===== config.mk =====
export PLATFORM = ihp-sg13g2
export DESIGN_NAME = prism_cfg_loader
export DESIGN_NICKNAME = d
export VERILOG_FILES = /design/src/rtl/prism_cfg_loader.sv
export SDC_FILE = /design/constraint.sdc
export NUM_CORES = 1
export LEC_CHECK = 0
export BUFFER_PORTS_ARGS = -buffer_cell sg13g2_buf_1
export CAP_MARGIN = 25
export CORE_UTILIZATION = 44
export DETAILED_ROUTE_END_ITERATION = 7
export PLACE_DENSITY_LB_ADDON = 0.05
export SLEW_MARGIN = 10
export SYNTH_ARGS = -nofsm -noshare
export SYNTH_HDL_FRONTEND = slang
export SYNTH_SLANG_ARGS = --single-unit
export TNS_END_PERCENT = 5

===== constraint.sdc =====
create_clock -name clk -period 1.21 [get_ports clk]
set_input_delay 0.1815 -clock clk [delete_from_list [all_inputs] [get_ports clk]]
set_output_delay 0.1815 -clock clk [all_outputs]
set_load 0.02 [all_outputs]

===== src/rtl/prism_cfg_loader.sv =====
// Configuration sequencer: streams (address, data) records into the PRISM debug
// write port while holding the PRISM FSM in debug reset; host writes always win.
module prism_cfg_loader #(
    parameter int RESET_CYCLES = 4,
    parameter int CNT_W        = 6
) (
    input  logic             clk,
    input  logic             rst_n,
    input  logic             start,
    input  logic             abort,
    input  logic [CNT_W-1:0] rec_count,
    input  logic             auto_enable,
    input  logic             in_valid,
    input  logic [7:0]       in_data,
    output logic             in_ready,
    input  logic [5:0]       host_addr,
    input  logic             host_wr,
    input  logic [31:0]      host_wdata,
    output logic [5:0]       dbg_addr,
    output logic             dbg_wr,
    output logic [31:0]      dbg_wdata,
    output logic             fsm_reset,
    output logic             fsm_enable,
    output logic             busy,
    output logic             done,
    output logic             err,
    output logic [2:0]       state_dbg
);

    // Stream handshake: a byte transfers on a rising clk edge where in_valid & in_ready.
    typedef enum logic [2:0] {
        S_IDLE    = 3'd0,
        S_HOLD    = 3'd1,
        S_ADDR    = 3'd2,
        S_DATA    = 3'd3,
        S_WRITE   = 3'd4,
        S_RELEASE = 3'd5
    } state_t;

    localparam logic [3:0] HOLD_INIT = 4'(RESET_CYCLES);

    state_t           state_q, state_d;
    logic [3:0]       hold_q, hold_d;
    logic [CNT_W-1:0] rem_q, rem_d;
    logic             auto_en_q, auto_en_d;
    logic [5:0]       addr_q, addr_d;
    logic [31:0]      wdata_q, wdata_d;
    logic [1:0]       idx_q, idx_d;
    logic             fsm_reset_q, fsm_reset_d;
    logic             fsm_enable_q, fsm_enable_d;
    logic             err_q, err_d;
    logic             seq_wr;

    always_ff @(posedge clk or negedge rst_n) begin
        if (!rst_n) begin
            state_q      <= S_IDLE;
            hold_q       <= '0;
            rem_q        <= '0;
            auto_en_q    <= 1'b0;
            addr_q       <= '0;
            wdata_q      <= '0;
            idx_q        <= '0;
            fsm_reset_q  <= 1'b0;
            fsm_enable_q <= 1'b0;
            err_q        <= 1'b0;
        end else begin
            state_q      <= state_d;
            hold_q       <= hold_d;
            rem_q        <= rem_d;
            auto_en_q    <= auto_en_d;
            addr_q       <= addr_d;
            wdata_q      <= wdata_d;
            idx_q        <= idx_d;
            fsm_reset_q  <= fsm_reset_d;
            fsm_enable_q <= fsm_enable_d;
            err_q        <= err_d;
        end
    end

    always_comb begin
        state_d      = state_q;
        hold_d       = hold_q;
        rem_d        = rem_q;
        auto_en_d    = auto_en_q;
        addr_d       = addr_q;
        wdata_d      = wdata_q;
        idx_d        = idx_q;
        fsm_reset_d  = fsm_reset_q;
        fsm_enable_d = fsm_enable_q;
        err_d        = err_q;
        in_ready     = 1'b0;
        seq_wr       = 1'b0;
        done         = 1'b0;
        case (state_q)
            S_IDLE: begin
                if (start) begin
                    state_d      = S_HOLD;
                    rem_d        = rec_count;
                    auto_en_d    = auto_enable;
                    err_d        = 1'b0;
                    hold_d       = HOLD_INIT;
                    fsm_reset_d  = 1'b1;
                    fsm_enable_d = 1'b0;
                end
            end
            S_HOLD: begin
                hold_d = hold_q - 4'd1;
                // Leaving on the cycle the count reaches zero gives RESET_CYCLES hold cycles.
                if (hold_q <= 4'd1) begin
                    hold_d = '0;
                    if (rem_q != '0) begin
                        state_d = S_ADDR;
                    end else begin
                        state_d      = S_RELEASE;
                        fsm_reset_d  = 1'b0;
                        fsm_enable_d = auto_en_q;
                    end
                end
            end
            S_ADDR: begin
                in_ready = 1'b1;
                if (in_valid) begin
                    if (in_data[7:6] != 2'b00) begin
                        state_d      = S_IDLE;
                        err_d        = 1'b1;
                        fsm_reset_d  = 1'b0;
                        fsm_enable_d = 1'b0;
                    end else begin
                        addr_d  = in_data[5:0];
                        idx_d   = '0;
                        state_d = S_DATA;
                    end
                end
            end
            S_DATA: begin
                in_ready = 1'b1;
                if (in_valid) begin
                    wdata_d[{idx_q, 3'b000} +: 8] = in_data;
                    idx_d = idx_q + 2'd1;
                    if (idx_q == 2'd3) state_d = S_WRITE;
                end
            end
            S_WRITE: begin
                if (!host_wr) begin
                    seq_wr = 1'b1;
                    rem_d  = rem_q - CNT_W'(1);
                    if (rem_q != CNT_W'(1)) begin
                        state_d = S_ADDR;
                    end else begin
                        state_d      = S_RELEASE;
                        fsm_reset_d  = 1'b0;
                        fsm_enable_d = auto_en_q;
                    end
                end
            end
            S_RELEASE: begin
                done    = 1'b1;
                state_d = S_IDLE;
            end
            default: state_d = S_IDLE;
        endcase
        // Abort overrides every transition and discards any partial record.
        if (abort && state_q != S_IDLE) begin
            state_d      = S_IDLE;
            err_d        = 1'b1;
            fsm_reset_d  = 1'b0;
            fsm_enable_d = 1'b0;
            wdata_d      = '0;
            idx_d        = '0;
            in_ready     = 1'b0;
            seq_wr       = 1'b0;
            done         = 1'b0;
        end
    end

    assign dbg_wr     = host_wr | seq_wr;
    assign dbg_addr   = host_wr ? host_addr  : addr_q;
    assign dbg_wdata  = host_wr ? host_wdata : wdata_q;
    assign fsm_reset  = fsm_reset_q;
    assign fsm_enable = fsm_enable_q;
    assign err        = err_q;
    assign busy       = (state_q != S_IDLE);
    assign state_dbg  = state_q;

endmodule


==> results by group, run 1 <==
Outcome
  • Status: finished, violations left
  • Violated checks: fanout limit

Clock tree
  • Worst-path clk slew: ~30 ps
  • CTS Buffer Depth: 2
  • CTS H-tree depth: 4
  • CTS tree: built
  • Cts bufs inserted: 17
  • Clock latency on the worst-skew pair: 330 ps
  • Clock sinks: 57
  • Clk root buf: buf_4

STA
  • Fmax: roughly 850 MHz
  • Hold Fails Final Rpt: 0
  • Minimum clock period after layout: ~1200 ps
  • Max-slew violations: 0
  • Max_slew headroom: 89.83%
  • RSZ-0062 raised after global routing: true
  • Skew final: 3.363 ps
  • Crit share post-route: 96.68%
  • Pin slew with the least headroom to its limit: 254.9 ps
  • Max-fanout violation count: 1
  • Final setup viols: 0

Die
  • Die Height: 151.2 µm
  • Initial Util: 45.26%
  • # Taps: 0
  • Io pins: 107
  • Chip Width: 151.2 µm
  • DIE AREA: 22850 µm²
  • Row Count: 30
  • Core area: roughly 13000 µm²

Place
  • I/O Buffers: about 110
  • Cell total after placement: 501
  • Dpl hpwl: 10520 µm
  • Final estimated routing congestion in global placement: 0.4854

Yosys
  • Post-Syn Instances: 357
  • Post-synthesis simple-gate area fraction: 20.69%
  • Post-synth net total: 416
  • Main combinational cell family by area after synthesis: simple AND/OR/NAND/NOR gates
  • Dominant cell type by area after synthesis: dfrbpq_1
  • Post-synth top area share: a little under half
  • Most frequent cell after synthesis: dfrbpq_1
  • Most frequent cells after synthesis: 57 x dfrbpq_1, 49 x mux2_1, 49 x nand2_1, 39 x a21oi_1
  • Compound-Gate Fraction of Synth Area: 12.65%
  • Ranking of synthesized cells by area: dfrbpq_1 47%, mux2_1 15%, nand2_1 6.0%
  • Mapped cell area: 5937 µm²
  • FF+latch count, synth: between 50 and 60
  • Synth unique cells: 35
  • Dominant synthesized flop cell: dfrbpq_1
  • Avg Inst Size Synth: 16.63 µm²
  • Synth warn: 1
  • XOR/XNOR share of the synthesized area: 0.2445%
  • Sequential share of the synthesized area: 47.04%
  • Mux share of post-synthesis cell area: between 10 and 15%

Route
  • Metal2 WL: 7123 µm
  • Metal4 routed WL: ~260 µm
  • Routed WL: 13300 µm
  • Iteration count of the initial detailed-routing pass: 4
  • DRT iter0 DRCs: roughly 160
  • DRC: 0
  • Via density: 5.688
  • Final ANT Viol Nets: 0
  • Metal3 WL post-DR: 5923 µm
  • Via count of the routed design: 3026
  • DR WL/cell: ~25 µm

Power and ir drop
  • Pleak: around 380 nW
  • Total Power: 6.737 mW
  • Maximum vdd drop: 19330 µV
  • Cell Pwr Density: 881.9 nW/µm²

Final layout
  • Non-filler instance count after layout: ~530
  • Share of cells above drive strength 1: ~13%
  • Area Growth Syn to Fin: 28.67%
  • Seq. cell area: 2798 µm²
  • Antenna cells: 0
  • Multi-input logic area: 2905 µm²
  • Fillers: 735
  • Nets: approximately 600

Min path
  • Min-Delay Path Class: input pin to register
  • Min-delay src: auto_enable

Setup path
  • Worst R2R Start: rem_q[2]
  • CP Class: register to output pin
  • Reg-to-reg setup timing slack: 80 ps
  • Worst EP required: 1030 ps
  • Critical path origin: state_dbg[1]
  • Worst Path Max Fanout: 8
  • CP Capture Type: output pin
  • Crit path DAT: 990 ps
  • Crit start category: register

Global route
  • GR Util All Layers: ~8%
  • Vias in the first global route: 3235
  • Largest net degree at the start of global routing: 17
  • Initial antenna violation count: 0
  • First-pass GRT wire length: 20740 µm
  • GRT overflow: 0

Job
  • Max_cap viols: 0
sequential cells by signal (all words and copies together), names as in the netlist:
signal,count
state_dbg,3
fsm_enable,1
err,1
hold_q,4
idx_q,2
addr_q,6
wdata_q,32
fsm_reset,1
auto_en_q,1
rem_q,6
worst paths after layout:
check / to / cells past startpoint
setup / recovery: done / 4
hold / removal: auto_en_q / 2
setup reg to reg: fsm_enable / 6
hold reg to reg: hold_q[3] / 1
max in group asynchronous: addr_q[2] / 3
min in group asynchronous: auto_en_q / 1
critical path, cell delays in order, from the launching register on:
cell and delay [ps]:
dfrbpq_2 190, buf_8 90, buf_8 80, nor4_2 160, buf_2 140
layout make-up:
class	count	area share [%]
clock buffer	17	5.131
clock inverter	7	0.4988
inverter	18	1.306
multi-input combinational	265	38.03
sequential	57	36.63
timing repair buffer	168	18.41
per-stage QoR:
stage	area (µm²)	setup slack [ps]	utilization (%)	TNS (ps)	hold slack (ps)
3_5_place_dp	7062	6.860	53.83	0	287.8
3_3_place_gp	7062	42.84	53.83	0	281.8
6_report	7639	40.18	58.23	0	48.32
4_1_cts	7544	-13.38	57.51	-20.30	38.56
5_1_grt	7639	-25.86	58.23	-53.06	34.11
2_1_floorplan	5937	1.604	-	0	262.0
where the power goes:
group / total, mW / internal, mW / switching [mW]
Sequential: 3.30 / 3.10 / 0.198
Clock: 1.57 / 1.01 / 0.560
Combinational: 1.87 / 0.856 / 1.01
Total: 6.74 / 4.97 / 1.77
timing repair:
item	in CTS	in global routing
pin swaps	1	4
hold buffers	0	0
gates resized for setup	11	11
setup buffers	1	6
setup endpoints to repair	5	36
cells in the final DEF (no fill, tap or decap), drive strengths merged, types with 13 or more instances in the layout:
cell type,count
o21ai,23
inv,25
nand2b,24
a21oi,40
mux2,49
nor2,16
nand2,51
nor3,13
buf,185
dfrbpq,57
cells by family (layout without fill, tap and decap cells):
group	Yosys count	after routing
flops	57	57
compound gates	77	77
xor+xnor	1	1
mux	49	49
simple gates	138	138
buf+inv	35	210
per-layer routing:
metal   GRT usage (%)  share of wire (%)  up-vias
Metal5              0                  0        -
Metal4              0                1.9        0
Metal3          12.78                 45       32
Metal2          20.77                 54     1354
Metal1              -                  -     1640
Power figures use the tool's default switching activity.
==> run 2: changes to the inputs <==
clock period = 1.2 ns   (was 1.21 ns; I/O delays follow)
==> results by group, run 2 (synthesis results as in run 1) <==
Route
  • Metal3 WL post-DR: 5604 µm
  • Metal2 WL: 7387 µm
  • Via count of the routed design: 2952
  • DRC: 0
  • DR WL/cell: 24.57 µm
  • DRT iter0 DRCs: 129
  • Metal4 routed WL: 103 µm
  • Routed WL: 13100 µm
  • Final ANT Viol Nets: 0
  • Iteration count of the initial detailed-routing pass: 4
  • Via density: between 5 and 6

Setup path
  • Crit path DAT: 1010 ps
  • Max stage delay on crit path: roughly 200 ps
  • CP cell instances: nand2b_2 -> nor3_2 -> buf_2 -> or2_1 -> buf_8
  • Slowest CP cell: dfrbpq_2
  • Worst Path Max Fanout: 5
  • Crit start category: register
  • Worst EP required: roughly 1000 ps
  • CP Class: register to output pin
  • Crit path max-delay family: simple AND/OR/NAND/NOR gates
  • CP Capture Type: output pin
  • Buf/Inv on CP: 2

Clock tree
  • Clock latency on the worst-skew pair: 330 ps
  • Clk root buf: buf_4
  • CTS Buffer Depth: 2
  • Worst-path clk slew: 30 ps
  • CTS tree: built
  • CTS H-tree depth: 4
  • Hold Buf Count CTS: 0
  • Clock sinks: 57
  • Cts bufs inserted: 17

Final layout
  • Largest Register: wdata_q
  • Nets: just under 600
  • Share of cells above drive strength 1: between 10% and 20%
  • Antenna cells: 0
  • Largest regs: wdata_q x32, addr_q x6, rem_q x6
  • Final Cell Area: 7615 µm²
  • Non-filler instance count after layout: 533
  • Commonest non-fill, non-tap cell in the layout: buf_1
  • Most frequent cells in the layout: 139 x buf_1, 54 x dfrbpq_1, 49 x mux2_1, 49 x nand2_1, 39 x a21oi_1
  • Fillers: 762
  • Max reg flops: 32
  • Area Growth Syn to Fin: 28.27%

STA
  • Minimum clock period after layout: 1191 ps
  • Hold Fails Final Rpt: 0
  • Crit share post-route: 99.25%
  • Skew final: 6.498 ps
  • Fmax: 839.6 MHz
  • Max-fanout violation count: 1
  • Pin slew with the least headroom to its limit: 263.7 ps
  • Max_slew headroom: 89.49%
  • Max-slew violations: 0
  • RSZ-0062 raised after global routing: true
  • Final setup viols: 0
  • Worst setup margin: roughly 9.0 ps

Outcome
  • Violated checks: fanout limit
  • Status: finished, violations left

Power and ir drop
  • Net switching power: roughly 1.8 mW
  • Pleak: ~380 nW
  • Switching share of power: 26.17%
  • Share of power burned in registers: 48.5%
  • Clk pwr share: 24.6%
  • Pint: 5.054 mW
  • Combinational power share: 26.9%
  • Maximum vdd drop: roughly 15000 µV
  • Cell Pwr Density: between 800 and 900 nW/µm²
  • Total Power: a little under 7 mW

Place
  • I/O Buffers: roughly 110
  • Placed Area: 6998 µm²
  • Worst slack, placed: 44.72 ps
  • Dpl hpwl: ~11000 µm
  • Cell total after placement: 498
  • Final estimated routing congestion in global placement: 0.4905

Global route
  • Vias in the first global route: 3229
  • GR Util All Layers: about 8%
  • Initial antenna violation count: 0
  • First-pass GRT wire length: 20810 µm
  • GRT overflow: 0
  • Largest net degree at the start of global routing: 17

Die
  • Row Count: 30
  • Chip Width: between 150 and 200 µm
  • Core area: 13120 µm²
  • Initial Util: 45.26%
  • # Taps: 0
  • Io pins: roughly 110
  • DIE AREA: 22850 µm²
  • Die Height: 151.2 µm

Job
  • Max_cap viols: 0

Min path
  • Min-Delay Path Class: input pin to register
-- run 2: cell types whose count changed in the layout (fill, tap and decap cells not counted) --
cell / change
buf_2: -1
buf_8: -4
nor4_2: +1
nor2_2: -1
nor4_1: -1
nor2_1: +1
buf_1: +2
buf_4: +4
-- run 2: worst paths after layout --
path / to / startpoint / slack (ps) / cells past startpoint
worst max-delay path: dbg_wr / state_dbg[0] / 9 / 5
worst min-delay path: auto_en_q / auto_enable / 50 / 2
worst max register to register: fsm_enable / state_dbg[0] / 70 / 7
worst min register to register: err / err / 290 / 2
max in group asynchronous: wdata_q[14] / rst_n / 670 / 3
min in group asynchronous: err / rst_n / 150 / 1
-- run 2: final cells by class --
cell class / instances / area [µm²] / share of cell area, %
flip-flops and latches: 57 / 2798 / 36.74
repair buffers: 161 / 1317 / 17.30
multi-input cells: 265 / 2912 / 38.24
clock inverters: 7 / 38.10 / 0.5004
clock buffers: 25 / 450.0 / 5.909
inverters: 18 / 99.79 / 1.310
-- run 2: metal layers --
| metal | part of all wire, % | up-vias | global-route usage (%) |
|---|---|---|---|
| Metal2 | 56 | 1291 | 21.12 |
| Metal4 | 0.79 | 0 | 0 |
| Metal3 | 43 | 26 | 12.20 |
| Metal5 | 0 | - | 0 |
| Metal1 | - | 1635 | - |
-- run 2: repair_timing --
item,CTS,global route
pin swaps,1,1
gates resized for setup,12,15
endpoints found under the setup margin,3,35
setup buffers,2,1
hold endpoints to repair,0,0
-- run 2: power groups by stage --
stage	clock (mW)	combinational [mW]	sequential, mW
floorplan	0	1.18	3.33
global placement	0	1.73	3.34
detailed placement	0	1.74	3.34
CTS	1.71	1.79	3.33
global route	1.82	2.04	3.36
finish	1.68	1.84	3.32
-- run 2: through the flow --
step	util, %	TNS [ps]	hold slack (ps)
3_5_place_dp	53.35	0	280.5
6_report	58.05	0	47.35
5_1_grt	58.05	-229.7	16.51
2_1_floorplan	-	0	260.5
3_3_place_gp	53.35	0	283.5
4_1_cts	57.57	-6.035	29.05
==> run 3: changes to the inputs <==
--- a/config.mk
+++ b/config.mk
@@ -7,2 +7,3 @@
 export LEC_CHECK = 0
+export ABC_AREA = 1
 export BUFFER_PORTS_ARGS = -buffer_cell sg13g2_buf_1
--- a/constraint.sdc
+++ b/constraint.sdc
@@ -3,2 +3,2 @@
 set_output_delay 0.18 -clock clk [all_outputs]
-set_load 0.02 [all_outputs]
+set_load 0.1 [all_outputs]
==> results by group, run 3 <==
Setup path
  • CP Class: register to output pin
  • Worst R2R End: wdata_q[1]
  • Worst reg2reg path depth: 9
  • Worst EP required: 1020 ps
  • Crit path DAT: 1020 ps
  • Worst Path Max Fanout: 6
  • CP Capture Type: output pin
  • Crit start category: register
  • Reg-to-reg setup timing slack: 40 ps
  • Worst R2R Start: state_dbg[0]

Global route
  • GRT overflow: 0
  • Metal4 usage: 0%
  • Routing usage on Metal3: roughly 13%
  • Grt peak-use layer: Metal2
  • First-pass GRT wire length: 20280 µm
  • Metal2 GRT Util: 20.74%
  • Initial antenna violation count: 0
  • Largest net degree at the start of global routing: 17
  • GR Util All Layers: 8.188%
  • Vias in the first global route: approximately 3300

STA
  • Minimum clock period after layout: 1198 ps
  • Final setup viols: 0
  • Max-fanout violation count: 1
  • Skew final: 6.163 ps
  • RSZ-0062 raised after global routing: true
  • Max_slew headroom: 82.92%
  • Fmax: 834.6 MHz
  • Pin slew with the least headroom to its limit: 428.2 ps
  • Hold Fails Final Rpt: 0
  • Hold_ws: ~46 ps
  • Max-slew violations: 0
  • Crit share post-route: 99.85%

Place
  • Placed Area: 7397 µm²
  • I/O Buffers: 106
  • Dpl hpwl: 10400 µm
  • Final estimated routing congestion in global placement: 0.5044

Die
  • Chip Width: 149.4 µm
  • Initial Util: 46.15%
  • Io pins: ~110
  • DIE AREA: 22310 µm²
  • # Taps: 0
  • Die Height: between 100 and 150 µm
  • Row Count: 29
  • Core area: 12470 µm²

Power and ir drop
  • Cell Pwr Density: 955.5 nW/µm²
  • Switching share of power: 33.69%
  • Share of power burned in registers: between 40 and 50%
  • Total Power: 7.713 mW
  • Pleak: between 300 and 400 nW
  • Pint: 5.114 mW
  • Net switching power: 2.599 mW
  • Clk pwr share: 21.8%
  • Combinational power share: roughly a third
  • Maximum vdd drop: around 11000 µV

Route
  • DR WL/cell: 21.88 µm
  • Via count of the routed design: 3130
  • Final ANT Viol Nets: 0
  • Via density: 5.323
  • DRC: 0
  • Iteration count of the initial detailed-routing pass: 4
  • Metal3 WL post-DR: 5576 µm
  • DRT iter0 DRCs: 166
  • Metal4 routed WL: 546 µm
  • Routed WL: between 10000 and 15000 µm
  • Metal2 WL: 6742 µm

Yosys
  • Post-synth top area share: 48.52%
  • Main combinational cell family by area after synthesis: simple AND/OR/NAND/NOR gates
  • Ranking of synthesized cells by area: dfrbpq_1 49%, nand2_1 15%, o21ai_1 12%
  • XOR/XNOR share of the synthesized area: 0%
  • Post-synthesis simple-gate area fraction: 24.94%
  • Avg Inst Size Synth: 13.83 µm²
  • Mux share of post-synthesis cell area: 4.414%
  • Mapped cell area: 5755 µm²
  • Synth unique cells: 23
  • Sequential share of the synthesized area: 48.52%
  • Compound-Gate Fraction of Synth Area: 13.93%
  • Most frequent cells after synthesis: 115 x nand2_1, 74 x o21ai_1, 61 x inv_1, 57 x dfrbpq_1, 27 x nor2_1
  • Dominant cell type by area after synthesis: dfrbpq_1
  • Post-Syn Instances: 416
  • Dominant synthesized flop cell: dfrbpq_1
  • Synth warn: 1
  • Post-synth net total: 475
  • Most frequent cell after synthesis: nand2_1
  • FF+latch count, synth: 57

Min path
  • WHS Endpoint: auto_en_q
  • WHS Path Cells: 2
  • Min-delay src: auto_enable
  • Min-Delay Path Class: input pin to register

Final layout
  • Most frequent cells in the layout: 108 x nand2_1, 102 x buf_1, 74 x o21ai_1, 59 x buf_8, 58 x inv_1
  • Final Cell Area: approximately 8100 µm²
  • Nets: 634
  • Max reg flops: 32
  • Fillers: roughly 640
  • Largest regs: wdata_q x32, addr_q x6, rem_q x6
  • Area Growth Syn to Fin: 40.26%
  • Commonest non-fill, non-tap cell in the layout: nand2_1
  • Antenna cells: 0
  • Largest Register: wdata_q
  • Share of cells above drive strength 1: 20.58%

Clock tree
  • Hold Buf Count CTS: 0
  • Clock latency on the worst-skew pair: approximately 330 ps
  • Worst-path clk slew: 30 ps
  • Clk root buf: buf_4
  • CTS tree: built
  • Clock sinks: 57
  • Cts bufs inserted: 17
  • CTS H-tree depth: 4
  • CTS Buffer Depth: 2

Job
  • Max_cap viols: 0

Outcome
  • Violated checks: fanout limit
  • Status: finished, violations left
## run 3: cell count changes after synthesis, moves of 5 or more
cell	change
nor4_1	-5
nand2_1	+66
inv_1	+43
o21ai_1	+51
nor3_1	-5
mux2_1	-35
nor2_2	+7
nor2_1	+12
buf_2	-5
nand2b_1	-18
a21oi_1	-31
## run 3: worst max path at each step
| stage | startpoint | endpoint | slack, ps | depth (start not counted) |
|---|---|---|---|---|
| after floorplan | state_dbg[1] | dbg_wr | -350 | 4 |
| after global placement | state_dbg[0] | addr_q[4] | 30 | 8 |
| after detailed placement | state_dbg[0] | addr_q[3] | 30 | 8 |
| after CTS | state_dbg[0] | dbg_wr | -30 | 4 |
| after global routing | state_dbg[0] | dbg_wr | -80 | 4 |
| final | state_dbg[0] | dbg_wr | 2 | 4 |
## run 3: cell families after synthesis
| group | Yosys count |
|---|---|
| buffers and inverters | 76 |
| and+or+nand+nor | 182 |
| muxes | 14 |
| DFF | 57 |
| AOI/OAI and AO/OA | 87 |
## run 3: per-stage QoR
stage                     instances  TNS [ps]  setup WS [ps]  utilization, %
after floorplan                 416    -15650         -345.4               -
after global placement          546         0          31.66           59.32
after detailed placement        546         0          28.90           59.32
after CTS                       578    -85.50         -25.22           63.31
after global routing            588    -471.6         -84.78           64.73
final                           588         0          1.811           64.73
## run 3: cell type report
| cell class | count | area (µm²) | area share [%] |
|---|---|---|---|
| sequential | 57 | 2798 | 34.66 |
| timing repair buffer | 150 | 1836 | 22.75 |
| multi-input combinational | 283 | 2553 | 31.63 |
| clock buffer | 25 | 450.0 | 5.574 |
| inverter | 66 | 397.4 | 4.922 |
| clock inverter | 7 | 38.10 | 0.4720 |
## run 3: power by group through the flow
stage               logic [mW]  registers, mW  clock network (mW)
finish                    2.72           3.31                1.68
global route              2.94           3.34                1.80
CTS                       2.59           3.32                1.71
detailed placement        2.56           3.34                   0
global placement          2.54           3.33                   0
floorplan                 1.55           3.56                   0
## run 3: timing repair
| action | CTS | global route |
|---|---|---|
| resized for setup | 2 | 29 |
| endpoints found under the hold margin | 0 | 0 |
| pin swaps | 2 | 9 |
| gates cloned | 0 | 0 |
| setup buffers | 1 | 10 |
| endpoints found under the setup margin | 1 | 49 |
## run 3: worst max-delay path, cell delays in order (launching register included)
cell and delay (ps):
dfrbpq_2 210, nor2_2 80, nand2_2 90, o21ai_1 160, buf_8 150
## run 3: routing by layer
layer	part of all wire, %	up-vias
Metal3	43	75
Metal2	52	1361
Metal1	-	1694
Metal5	0	-
Metal4	4.2	0
